[config.mk]
export PLATFORM = ihp-sg13g2
export DESIGN_NAME = lsu_ctrl_flat
export DESIGN_NICKNAME = d
export VERILOG_FILES = /design/src/rtl/lsu_pkg.sv /design/src/rtl/lsu_if.sv /design/src/rtl/lsu_align.sv /design/src/rtl/lsu_ctrl.sv /design/src/flat_wrapper.sv
export SDC_FILE = /design/constraint.sdc
export NUM_CORES = 1
export LEC_CHECK = 0
export ABC_CLOCK_PERIOD_IN_PS = 1100
export BUFFER_PORTS_ARGS = -buffer_cell sg13g2_buf_1
export CAP_MARGIN = 20
export CORE_MARGIN = 24
export CORE_UTILIZATION = 40
export DETAILED_ROUTE_END_ITERATION = 8
export HOLD_SLACK_MARGIN = 0.12
export PLACE_DENSITY = 0.68
export SLEW_MARGIN = 20
export SYNTH_ARGS = -nofsm -noshare
export SYNTH_HDL_FRONTEND = slang
export SYNTH_SLANG_ARGS = --single-unit
[constraint.sdc]
create_clock -name clk -period 1.1 [get_ports clk]
set_input_delay 0.055 -clock clk [delete_from_list [all_inputs] [get_ports clk]]
set_output_delay 0.055 -clock clk [all_outputs]
set_load 0.1 [all_outputs]
[src/rtl/lsu_pkg.sv]
// Shared types and constants for the load/store controller.
// Size codes follow RV64 funct3[1:0]; funct3[2] selects zero-extension on loads.
package lsu_pkg;

  typedef enum logic [1:0] {
    ST_IDLE   = 2'd0,
    ST_ACCESS = 2'd1,
    ST_RESP   = 2'd2
  } lsu_state_e;

  localparam logic [1:0] SZ_B = 2'd0;
  localparam logic [1:0] SZ_H = 2'd1;
  localparam logic [1:0] SZ_W = 2'd2;
  localparam logic [1:0] SZ_D = 2'd3;

  localparam int         F3_UNS        = 2;
  localparam logic [2:0] F3_ILLEGAL_LD = 3'b111;

  function automatic logic [7:0] size_to_strb(input logic [1:0] size);
    logic [7:0] strb;
    case (size)
      SZ_B:    strb = 8'h01;
      SZ_H:    strb = 8'h03;
      SZ_W:    strb = 8'h0F;
      default: strb = 8'hFF;
    endcase
    return strb;
  endfunction

endpackage

[src/rtl/lsu_if.sv]
// Core request/response handshake plus data-memory port of the load/store unit.
// slave = LSU view, master = core/memory environment view.
interface lsu_if #(
  parameter int ADDR_W = 64
);
  logic              req_valid;
  logic              req_ready;
  logic              req_wr;
  logic [2:0]        req_funct3;
  logic [ADDR_W-1:0] req_addr;
  logic [63:0]       req_wdata;
  logic              resp_valid;
  logic              resp_ready;
  logic [63:0]       resp_rdata;
  logic              resp_err;
  logic              mem_en;
  logic              mem_wr;
  logic [7:0]        mem_strb;
  logic [ADDR_W-1:0] mem_addr;
  logic [63:0]       mem_wdata;
  logic [63:0]       mem_rdata;

  modport slave (
    input  req_valid, req_wr, req_funct3, req_addr, req_wdata, resp_ready, mem_rdata,
    output req_ready, resp_valid, resp_rdata, resp_err,
           mem_en, mem_wr, mem_strb, mem_addr, mem_wdata
  );

  modport master (
    output req_valid, req_wr, req_funct3, req_addr, req_wdata, resp_ready, mem_rdata,
    input  req_ready, resp_valid, resp_rdata, resp_err,
           mem_en, mem_wr, mem_strb, mem_addr, mem_wdata
  );
endinterface

[src/rtl/lsu_align.sv]
// Combinational helpers: request legality (optionally trapping misalignment under
// LSU_MISALIGN_TRAP_EN), byte strobe generation and load data extension.
module lsu_align
  import lsu_pkg::*;
(
  input  logic        i_chk_wr,
  input  logic [2:0]  i_chk_funct3,
`ifdef LSU_MISALIGN_TRAP_EN
  input  logic [2:0]  i_chk_addr_lo,
`endif
  output logic        o_illegal,
  input  logic [2:0]  i_funct3,
  output logic [7:0]  o_strb,
  input  logic [63:0] i_rdata,
  output logic [63:0] o_ext_data
);

  logic w_bad_code;
  logic w_uns;

  assign w_bad_code = i_chk_wr ? i_chk_funct3[F3_UNS] : (i_chk_funct3 == F3_ILLEGAL_LD);

`ifdef LSU_MISALIGN_TRAP_EN
  logic w_misalign;

  always_comb begin
    w_misalign = 1'b0;
    case (i_chk_funct3[1:0])
      SZ_H:    w_misalign = i_chk_addr_lo[0];
      SZ_W:    w_misalign = |i_chk_addr_lo[1:0];
      SZ_D:    w_misalign = |i_chk_addr_lo;
      default: w_misalign = 1'b0;
    endcase
  end

  assign o_illegal = w_bad_code | w_misalign;
`else
  assign o_illegal = w_bad_code;
`endif

  assign o_strb = size_to_strb(i_funct3[1:0]);
  assign w_uns  = i_funct3[F3_UNS];

  // Memory returns data already lane-masked, so only the top byte lane needs extending.
  always_comb begin
    o_ext_data = i_rdata;
    case (i_funct3[1:0])
      SZ_B:    o_ext_data = {{56{~w_uns & i_rdata[7]}},  i_rdata[7:0]};
      SZ_H:    o_ext_data = {{48{~w_uns & i_rdata[15]}}, i_rdata[15:0]};
      SZ_W:    o_ext_data = {{32{~w_uns & i_rdata[31]}}, i_rdata[31:0]};
      default: o_ext_data = i_rdata;
    endcase
  end

endmodule

[src/rtl/lsu_ctrl.sv]
// Load/store initiator: one request at a time, load wait states via down-counter.
// Misalignment trapping is enabled by defining LSU_MISALIGN_TRAP_EN.
//
// state     | meaning
// ----------+-------------------------------------------------------------
// ST_IDLE   | req_ready=1, waiting for req_valid; illegal requests skip to RESP
// ST_ACCESS | memory port driven; store 1 cycle, load WAIT_CYCLES cycles
// ST_RESP   | resp_valid=1 with stable data/err until resp_ready
module lsu_ctrl
  import lsu_pkg::*;
#(
  parameter int WAIT_CYCLES = 1,
  parameter int ADDR_W      = 64
) (
  input  logic clk,
  input  logic rst_n,
  lsu_if.slave bus
);

  localparam int               CNT_W    = (WAIT_CYCLES > 1) ? $clog2(WAIT_CYCLES) : 1;
  localparam logic [CNT_W-1:0] CNT_LOAD = CNT_W'(WAIT_CYCLES - 1);

  lsu_state_e        r_state;
  lsu_state_e        w_state_nxt;
  logic              r_wr;
  logic [2:0]        r_funct3;
  logic [ADDR_W-1:0] r_addr;
  logic [63:0]       r_wdata;
  logic [63:0]       r_rdata;
  logic              r_err;
  logic [CNT_W-1:0]  r_cnt;

  logic              w_illegal;
  logic              w_accept;
  logic              w_cnt_tc;
  logic [7:0]        w_strb;
  logic [63:0]       w_ext;

  lsu_align u_align (
    .i_chk_wr      (bus.req_wr),
    .i_chk_funct3  (bus.req_funct3),
`ifdef LSU_MISALIGN_TRAP_EN
    .i_chk_addr_lo (bus.req_addr[2:0]),
`endif
    .o_illegal     (w_illegal),
    .i_funct3      (r_funct3),
    .o_strb        (w_strb),
    .i_rdata       (bus.mem_rdata),
    .o_ext_data    (w_ext)
  );

  assign w_accept = (r_state == ST_IDLE) && bus.req_valid;
  assign w_cnt_tc = (r_cnt == '0);

  always_ff @(posedge clk or negedge rst_n) begin
    if (!rst_n) begin
      r_state <= ST_IDLE;
    end else begin
      r_state <= w_state_nxt;
    end
  end

  always_comb begin
    w_state_nxt = r_state;
    case (r_state)
      ST_IDLE: begin
        if (bus.req_valid) begin
          w_state_nxt = w_illegal ? ST_RESP : ST_ACCESS;
        end
      end
      ST_ACCESS: begin
        if (r_wr || w_cnt_tc) begin
          w_state_nxt = ST_RESP;
        end
      end
      ST_RESP: begin
        if (bus.resp_ready) begin
          w_state_nxt = ST_IDLE;
        end
      end
      default: w_state_nxt = ST_IDLE;
    endcase
  end

  // Memory port is purely decoded from state so an async reset releases it at once.
  always_comb begin
    bus.req_ready  = 1'b0;
    bus.resp_valid = 1'b0;
    bus.resp_rdata = '0;
    bus.resp_err   = 1'b0;
    bus.mem_en     = 1'b0;
    bus.mem_wr     = 1'b0;
    bus.mem_strb   = '0;
    bus.mem_addr   = '0;
    bus.mem_wdata  = '0;
    case (r_state)
      ST_IDLE: bus.req_ready = 1'b1;
      ST_ACCESS: begin
        bus.mem_en    = 1'b1;
        bus.mem_wr    = r_wr;
        bus.mem_strb  = w_strb;
        bus.mem_addr  = r_addr;
        bus.mem_wdata = r_wdata;
      end
      ST_RESP: begin
        bus.resp_valid = 1'b1;
        bus.resp_rdata = r_rdata;
        bus.resp_err   = r_err;
      end
      default: ;
    endcase
  end

  always_ff @(posedge clk or negedge rst_n) begin
    if (!rst_n) begin
      r_wr     <= 1'b0;
      r_funct3 <= '0;
      r_addr   <= '0;
      r_wdata  <= '0;
      r_rdata  <= '0;
      r_err    <= 1'b0;
      r_cnt    <= '0;
    end else if (w_accept) begin
      r_wr     <= bus.req_wr;
      r_funct3 <= bus.req_funct3;
      r_addr   <= bus.req_addr;
      r_wdata  <= bus.req_wdata;
      r_rdata  <= '0;
      r_err    <= w_illegal;
      r_cnt    <= CNT_LOAD;
    end else if ((r_state == ST_ACCESS) && !r_wr) begin
      if (w_cnt_tc) begin
        r_rdata <= w_ext;
      end else begin
        r_cnt <= r_cnt - 1'b1;
      end
    end
  end

endmodule

[src/flat_wrapper.sv]
// flat-port wrapper written by rule: the top's interface ports become plain ports
module lsu_ctrl_flat import lsu_pkg::*;
#(
  parameter int WAIT_CYCLES = 1,
  parameter int ADDR_W      = 64
)
  (clk, rst_n, bus_req_valid, bus_req_wr, bus_req_funct3, bus_req_addr, bus_req_wdata, bus_resp_ready, bus_mem_rdata, bus_req_ready, bus_resp_valid, bus_resp_rdata, bus_resp_err, bus_mem_en, bus_mem_wr, bus_mem_strb, bus_mem_addr, bus_mem_wdata);
  lsu_if #(.ADDR_W(ADDR_W)) bus_i ();
  input  logic clk;
  input  logic rst_n;
  input wire logic [$bits(bus_i.req_valid)-1:0] bus_req_valid;
  input wire logic [$bits(bus_i.req_wr)-1:0] bus_req_wr;
  input wire logic [$bits(bus_i.req_funct3)-1:0] bus_req_funct3;
  input wire logic [$bits(bus_i.req_addr)-1:0] bus_req_addr;
  input wire logic [$bits(bus_i.req_wdata)-1:0] bus_req_wdata;
  input wire logic [$bits(bus_i.resp_ready)-1:0] bus_resp_ready;
  input wire logic [$bits(bus_i.mem_rdata)-1:0] bus_mem_rdata;
  output wire logic [$bits(bus_i.req_ready)-1:0] bus_req_ready;
  output wire logic [$bits(bus_i.resp_valid)-1:0] bus_resp_valid;
  output wire logic [$bits(bus_i.resp_rdata)-1:0] bus_resp_rdata;
  output wire logic [$bits(bus_i.resp_err)-1:0] bus_resp_err;
  output wire logic [$bits(bus_i.mem_en)-1:0] bus_mem_en;
  output wire logic [$bits(bus_i.mem_wr)-1:0] bus_mem_wr;
  output wire logic [$bits(bus_i.mem_strb)-1:0] bus_mem_strb;
  output wire logic [$bits(bus_i.mem_addr)-1:0] bus_mem_addr;
  output wire logic [$bits(bus_i.mem_wdata)-1:0] bus_mem_wdata;
  assign bus_i.req_valid = bus_req_valid;
  assign bus_i.req_wr = bus_req_wr;
  assign bus_i.req_funct3 = bus_req_funct3;
  assign bus_i.req_addr = bus_req_addr;
  assign bus_i.req_wdata = bus_req_wdata;
  assign bus_i.resp_ready = bus_resp_ready;
  assign bus_i.mem_rdata = bus_mem_rdata;
  assign bus_req_ready = bus_i.req_ready;
  assign bus_resp_valid = bus_i.resp_valid;
  assign bus_resp_rdata = bus_i.resp_rdata;
  assign bus_resp_err = bus_i.resp_err;
  assign bus_mem_en = bus_i.mem_en;
  assign bus_mem_wr = bus_i.mem_wr;
  assign bus_mem_strb = bus_i.mem_strb;
  assign bus_mem_addr = bus_i.mem_addr;
  assign bus_mem_wdata = bus_i.mem_wdata;
  lsu_ctrl #(.WAIT_CYCLES(WAIT_CYCLES), .ADDR_W(ADDR_W)) u_core (.clk(clk), .rst_n(rst_n), .bus(bus_i));
endmodule
==> flow_summary.yaml, run 1 <==
critical_path:
  cp_max_fo: 8
  critPathRequiredTime_ps: 1040
  worstPathArrival_ps: 1220
  rr_worst_depth: 9
  r2r-end: "u_core.r_rdata[43]"
  start_kind: "flop"
  critPathKind: "reg2out"
  rr_startpoint: "u_core.r_state[0]"
  rrSetupSlack_ps: -90
  endpoint_kind: "output port"
grt:
  busiest_layer: "Metal2"
  use_metal2: 0.293
  track_usage: 0.113
  grt_pass1_wl_um: 81700
  grt_max_degree: 17
  overflow: 0
  grt_pass1_vias: 9580
  antenna_found_initial: 0
  metal3_usage: 0.170
  metal4_usage: 0.00486
sta:
  fmax_mhz: 782
  maxSlewViolCount: 0
  worstMarginPinSlew_ps: 227
  finalHoldWorstSlack_ps: 242
  drv_fanout: 1
  fin_crit_ps: 1280
  layout_setup_ws_ps: -179
  setup_viol: 316
  hold_viol: 0
  skew_ps: 8.16
  min_period_over_period: 1.16
  slew_headroom: 0.910
  grt_setup_unrepaired: "yes"
cts:
  cts.sinks: 199
  htreeDepth: 5
  cts.clk_slew.worst_paths_ps: 30
  ctsRootBufferMaster: "buf_8"
  clk_latency_ps: 370
  cts.path.max_buffers: 3
  cts_tree: "built"
  cts_buffers: 49
logic_synthesis:
  synthTopCellsByArea: "dfrbpq_1, mux2_1, and2_1"
  synth.net_count: 1014
  synth_top_area_cell: "dfrbpq_1"
  synth_cells: 814
  syn_avg_cell_area_um2: 21.1
  seq_area_frac_synth: 0.567
  ys_seq_elements: 199
  syn-cell-area_um2: 17200
  yosysTopAreaCellShare: 0.567
  ys_warn_count: 1
  synth_cell_types: 22
layout:
  drive_gt1_frac: 0.267
  syn_to_final_growth_pct: 73.6
  n_antenna_cell: 0
  nNetsFinal: 1759
  final_area_um2: 29800
worst_hold_path:
  min_path_cells: 3
  hp-class: "in2reg"
  hold_end: "u_core.r_addr[28]"
  hold_start: "bus_req_addr[28]"
floorplan:
  start_util: 0.407
  well_tap_count: 0
  ios: 405
  core_um2: 42200
  fp.dieH_um: 255
  die_w_um: 255
  dieArea_um2: 65200
  rows: 54
placed_design:
  dp_hpwl_um: 39300
  routabilityCongestion: 0.619
  placed_cell_area_um2: 23800
  io_buffers: 404
drt:
  drt_iter0_markers: 614
  dr_wl_metal3_um: 23900
  drt-total-wl_um: 58100
  wl_metal4_um: 2310
  drt-metal2-wl_um: 31900
  vias_per_cell: 5.86
  firstDrtPassIters: 5
  drc: 0
  wl_per_cell_um: 37.2
  antenna_left: 0
  vias: 9162
status:
  outcome: "finished with violations"
  violations: "fanout limit, setup timing"
run:
  maxCapViolCount: 0
power_and_ir_drop:
  power_density_nw_per_um2: 1240
  ir_drop_mv: 26.2
  p_leak_nw: 1220
==> placed cells by master (no fill, tap or decap) <==
cell type      netlist  final
buf_8               15    264
and2_1             199    144
a21oi_1             60     60
buf_16              11     42
a21o_1               8      8
dlygate4sd3_1        0    200
mux2_1             135    135
inv_1                9     16
dfrbpq_1           199    197
nor2b_1              2      1
and2_2               0     55
buf_4               11     16
or2_1                1      1
nand2_1             48     48
buf_2               23     32
o21ai_1             24     24
nand2_2              2      2
nor2_1               3      3
nand3b_1             1      1
a22oi_1             42     42
dfrbpq_2             0      2
nand2b_1             1      1
nor2_2               1      1
buf_1               17    266
nor2b_2              2      3
==> per-layer routing <==
metal | share of wire | vias to the layer above
Metal5 | 0.000034 | -
Metal2 | 0.55 | 4450
Metal1 | - | 4417
Metal3 | 0.41 | 293
Metal4 | 0.040 | 2
==> state kept, by name (all words and copies together), names as in the netlist <==
register	cells
u_core.r_wdata	64
u_core.r_rdata	64
u_core.r_addr	64
u_core.r_err	1
u_core.r_state	2
u_core.r_funct3	3
u_core.r_wr	1
==> metrics by stage <==
step	setup TNS (ps)	cells	power [W]	setup WS [ps]	util
floorplan	-12670	814	0.0242	-93.4	-
global placement	0	1289	0.0282	57.2	0.564
detailed placement	0	1293	0.0285	34.1	0.565
CTS	-35410	1555	0.0363	-209	0.693
global route	-55550	1564	0.0383	-263	0.707
finish	-30170	1564	0.0371	-179	0.707
==> power by group <==
part | internal, W | switching (W) | total (W)
logic | 0.00687 | 0.00788 | 0.0147
registers | 0.0143 | 0.00134 | 0.0157
clock network | 0.00434 | 0.00231 | 0.00665
==> worst max path at each step <==
stage | from | end | slack, ps
detailed placement | u_core.r_state[0] | u_core.r_rdata[56] | 30
finish | u_core.r_state[0] | bus_mem_addr[61] | -180
global route | u_core.r_state[1] | bus_resp_rdata[50] | -260
global placement | u_core.r_funct3[1] | u_core.r_rdata[32] | 60
CTS | u_core.r_state[0] | bus_mem_wdata[25] | -210
floorplan | u_core.r_state[1] | u_core.r_funct3[1] | -90
==> cells by family (layout without fill, tap and decap cells) <==
kind of cell | count (synthesis) | in the layout | synth area share
AND/OR/NAND/NOR | 260 | 260 | 0.133
multiplexers | 135 | 135 | 0.142
AO/OA/AOI/OAI | 134 | 134 | 0.0767
flip-flops | 199 | 199 | 0.567
buffers and inverters | 86 | 836 | 0.0810
==> worst max-delay path: stages, from the launching register on <==
cell	delay [ps]
dfrbpq_2	190
nor2b_2	120
buf_8	120
buf_8	90
buf_8	80
and2_1	120
buf_8	130
==> synth_stat cells (all sizes together) <==
master,n
a21o,8
a21oi,60
a22oi,42
and2,199
buf,77
dfrbpq,199
inv,9
mux2,135
nand2,50
nand2b,1
nand3b,1
nor2,4
nor2b,4
o21ai,24
or2,1
==> final cells by class <==
cell class	count	area [um^2]
Inverter	9	49.0
Clock buffer	49	1500
Multi-Input combinational cell	529	6160
Timing Repair Buffer	771	12300
Fill cell	1613	12400
Clock inverter	7	38.1
Sequential cell	199	9750
==> repair_timing <==
action,4_1_cts,5_1_grt
pin swaps,36,6
endpoints found under the setup margin,204,373
hold buffers,200,0
hold endpoints to repair,205,0
gates resized for setup,64,69
setup buffers,7,10
Note: power is estimated with default switching activity, not from simulation.
==> run 2, diff against run 1 <==
--- a/config.mk
+++ b/config.mk
@@ -12,7 +12,7 @@
 export CORE_UTILIZATION = 40
 export DETAILED_ROUTE_END_ITERATION = 8
 export HOLD_SLACK_MARGIN = 0.12
-export PLACE_DENSITY = 0.68
+export PLACE_DENSITY_LB_ADDON = 0.05
 export SLEW_MARGIN = 20
 export SYNTH_ARGS = -nofsm -noshare
 export SYNTH_HDL_FRONTEND = slang
==> flow_summary.yaml, run 2 (synthesized netlist as in run 1, its figures left out) <==
status:
  violations: "fanout limit, setup timing"
  outcome: "finished with violations"
critical_path:
  start_kind: "flop"
  rr_startpoint: "u_core.r_state[0]"
  worstPathArrival_ps: 1230
  critPathRequiredTime_ps: 1040
  rrSetupSlack_ps: 20
  cp_max_fo: 8
  cpPeakStageDelay_ps: 180
  cp_slowest_cell: "dfrbpq_2"
  critPathKind: "reg2out"
  rr_worst_depth: 7
  timing.critical_path.from: "u_core.r_state[0]"
  r2r-end: "u_core.r_rdata[56]"
  endpoint_kind: "output port"
  path_cells: "nor2b_2, buf_8, buf_16, buf_16, and2_2, buf_8"
grt:
  track_usage: 0.103
  overflow: 0
  grt_pass1_vias: 9650
  grt_pass1_wl_um: 74600
  grt_max_degree: 17
  antenna_found_initial: 0
cts:
  htreeDepth: 5
  cts.sinks: 199
  cts_tree: "built"
  clk_latency_ps: 380
  cts.path.max_buffers: 3
  cts.clk_slew.worst_paths_ps: 30
  ctsRootBufferMaster: "buf_8"
  cts_buffers: 49
power_and_ir_drop:
  p_clk_frac: 0.177
  p_leak_nw: 1180
  finalPower_w: 0.0371
  pwr-share-seq: 0.418
  ir_drop_mv: 23.8
  power_frac_comb: 0.405
  power_density_nw_per_um2: 1220
  p_sw_frac: 0.298
  switchingPower_w: 0.0111
  p_int_w: 0.0260
sta:
  drv_fanout: 1
  worstMarginPinSlew_ps: 242
  hold_viol: 0
  layout_setup_ws_ps: -183
  skew_ps: 5.46
  grt_setup_unrepaired: "yes"
  finalHoldWorstSlack_ps: 227
  slew_headroom: 0.903
  setup_viol: 204
  maxSlewViolCount: 0
  setup_tns_ps: -28320
  fin_crit_ps: 1280
  min_period_over_period: 1.17
  fmax_mhz: 779
drt:
  wl_per_cell_um: 32.8
  vias: 8588
  drt_iter0_markers: 423
  vias_per_cell: 5.46
  antenna_left: 0
  firstDrtPassIters: 4
  drc: 0
  drt-total-wl_um: 51600
placed_design:
  pre_cts_slack_ps: -22.1
  routabilityCongestion: 0.608
  io_buffers: 404
  dp_hpwl_um: 38800
  placed_cell_area_um2: 23700
floorplan:
  core_um2: 42200
  well_tap_count: 0
  rows: 54
  die_w_um: 255
  dieArea_um2: 65200
  ios: 405
  fp.dieH_um: 255
  start_util: 0.407
worst_hold_path:
  hold_start: "bus_req_wdata[36]"
  hp-class: "in2reg"
  hold_end: "u_core.r_wdata[36]"
  min_path_cells: 3
layout:
  n_antenna_cell: 0
  layout_common_cells: "buf_1, buf_8, dlygate4sd3_1"
  final_common_cell: "buf_1"
  syn_to_final_growth_pct: 76.6
  drive_gt1_frac: 0.272
  top_regs: "u_core.r_addr (64), u_core.r_rdata (64), u_core.r_wdata (64)"
  nNetsFinal: 1768
  final_area_um2: 30400
run:
  maxCapViolCount: 0
## run 2: per-layer routing
| layer | routed length (um) | global-route usage | vias to the layer above |
|---|---|---|---|
| Metal5 | 6 | 0 | - |
| Metal2 | 27900 | 0.251 | 4048 |
| Metal3 | 22900 | 0.168 | 126 |
| Metal4 | 826 | 0.00107 | 2 |
| Metal1 | - | - | 4412 |
## run 2: how the worst max path moves through the flow
stage                         endpoint
finish                bus_mem_addr[13]
global route          bus_mem_addr[13]
CTS                   bus_mem_wdata[3]
detailed placement   bus_mem_wdata[63]
global placement    u_core.r_rdata[52]
floorplan           u_core.r_funct3[1]
## run 2: power by group through the flow
stage          Sequential [W]  Clock [W]  Combinational, W
4_1_cts                0.0155    0.00665            0.0145
3_3_place_gp           0.0155          0            0.0127
3_5_place_dp           0.0155          0            0.0129
6_report               0.0155    0.00657            0.0150
2_1_floorplan          0.0151          0           0.00912
5_1_grt                0.0158    0.00699            0.0157
## run 2: repair_timing
item	in CTS	in global routing
setup buffers	13	4
pin swaps	61	6
hold endpoints to repair	218	0
hold buffers	200	0
gates resized for setup	109	80
setup endpoints to repair	204	334
## run 2: layout make-up
class,instances,area [um^2]
Timing Repair Buffer,780,12900
Clock inverter,7,38.1
Fill cell,1689,11900
Sequential cell,199,9750
Multi-Input combinational cell,529,6140
Clock buffer,49,1500
Inverter,9,49.0
## run 2: worst max-delay path: cells and delay by family (launching register included)
family / cells / cell delay (ps)
buffers and inverters: 4 / 410
DFF: 1 / 180
and+or+nand+nor: 2 / 240
## run 2: metrics by stage
| step | instances | utilization |
|---|---|---|
| 2_1_floorplan | 814 | - |
| 3_3_place_gp | 1300 | 0.562 |
| 3_5_place_dp | 1300 | 0.562 |
| 4_1_cts | 1569 | 0.705 |
| 5_1_grt | 1573 | 0.719 |
| 6_report | 1573 | 0.719 |
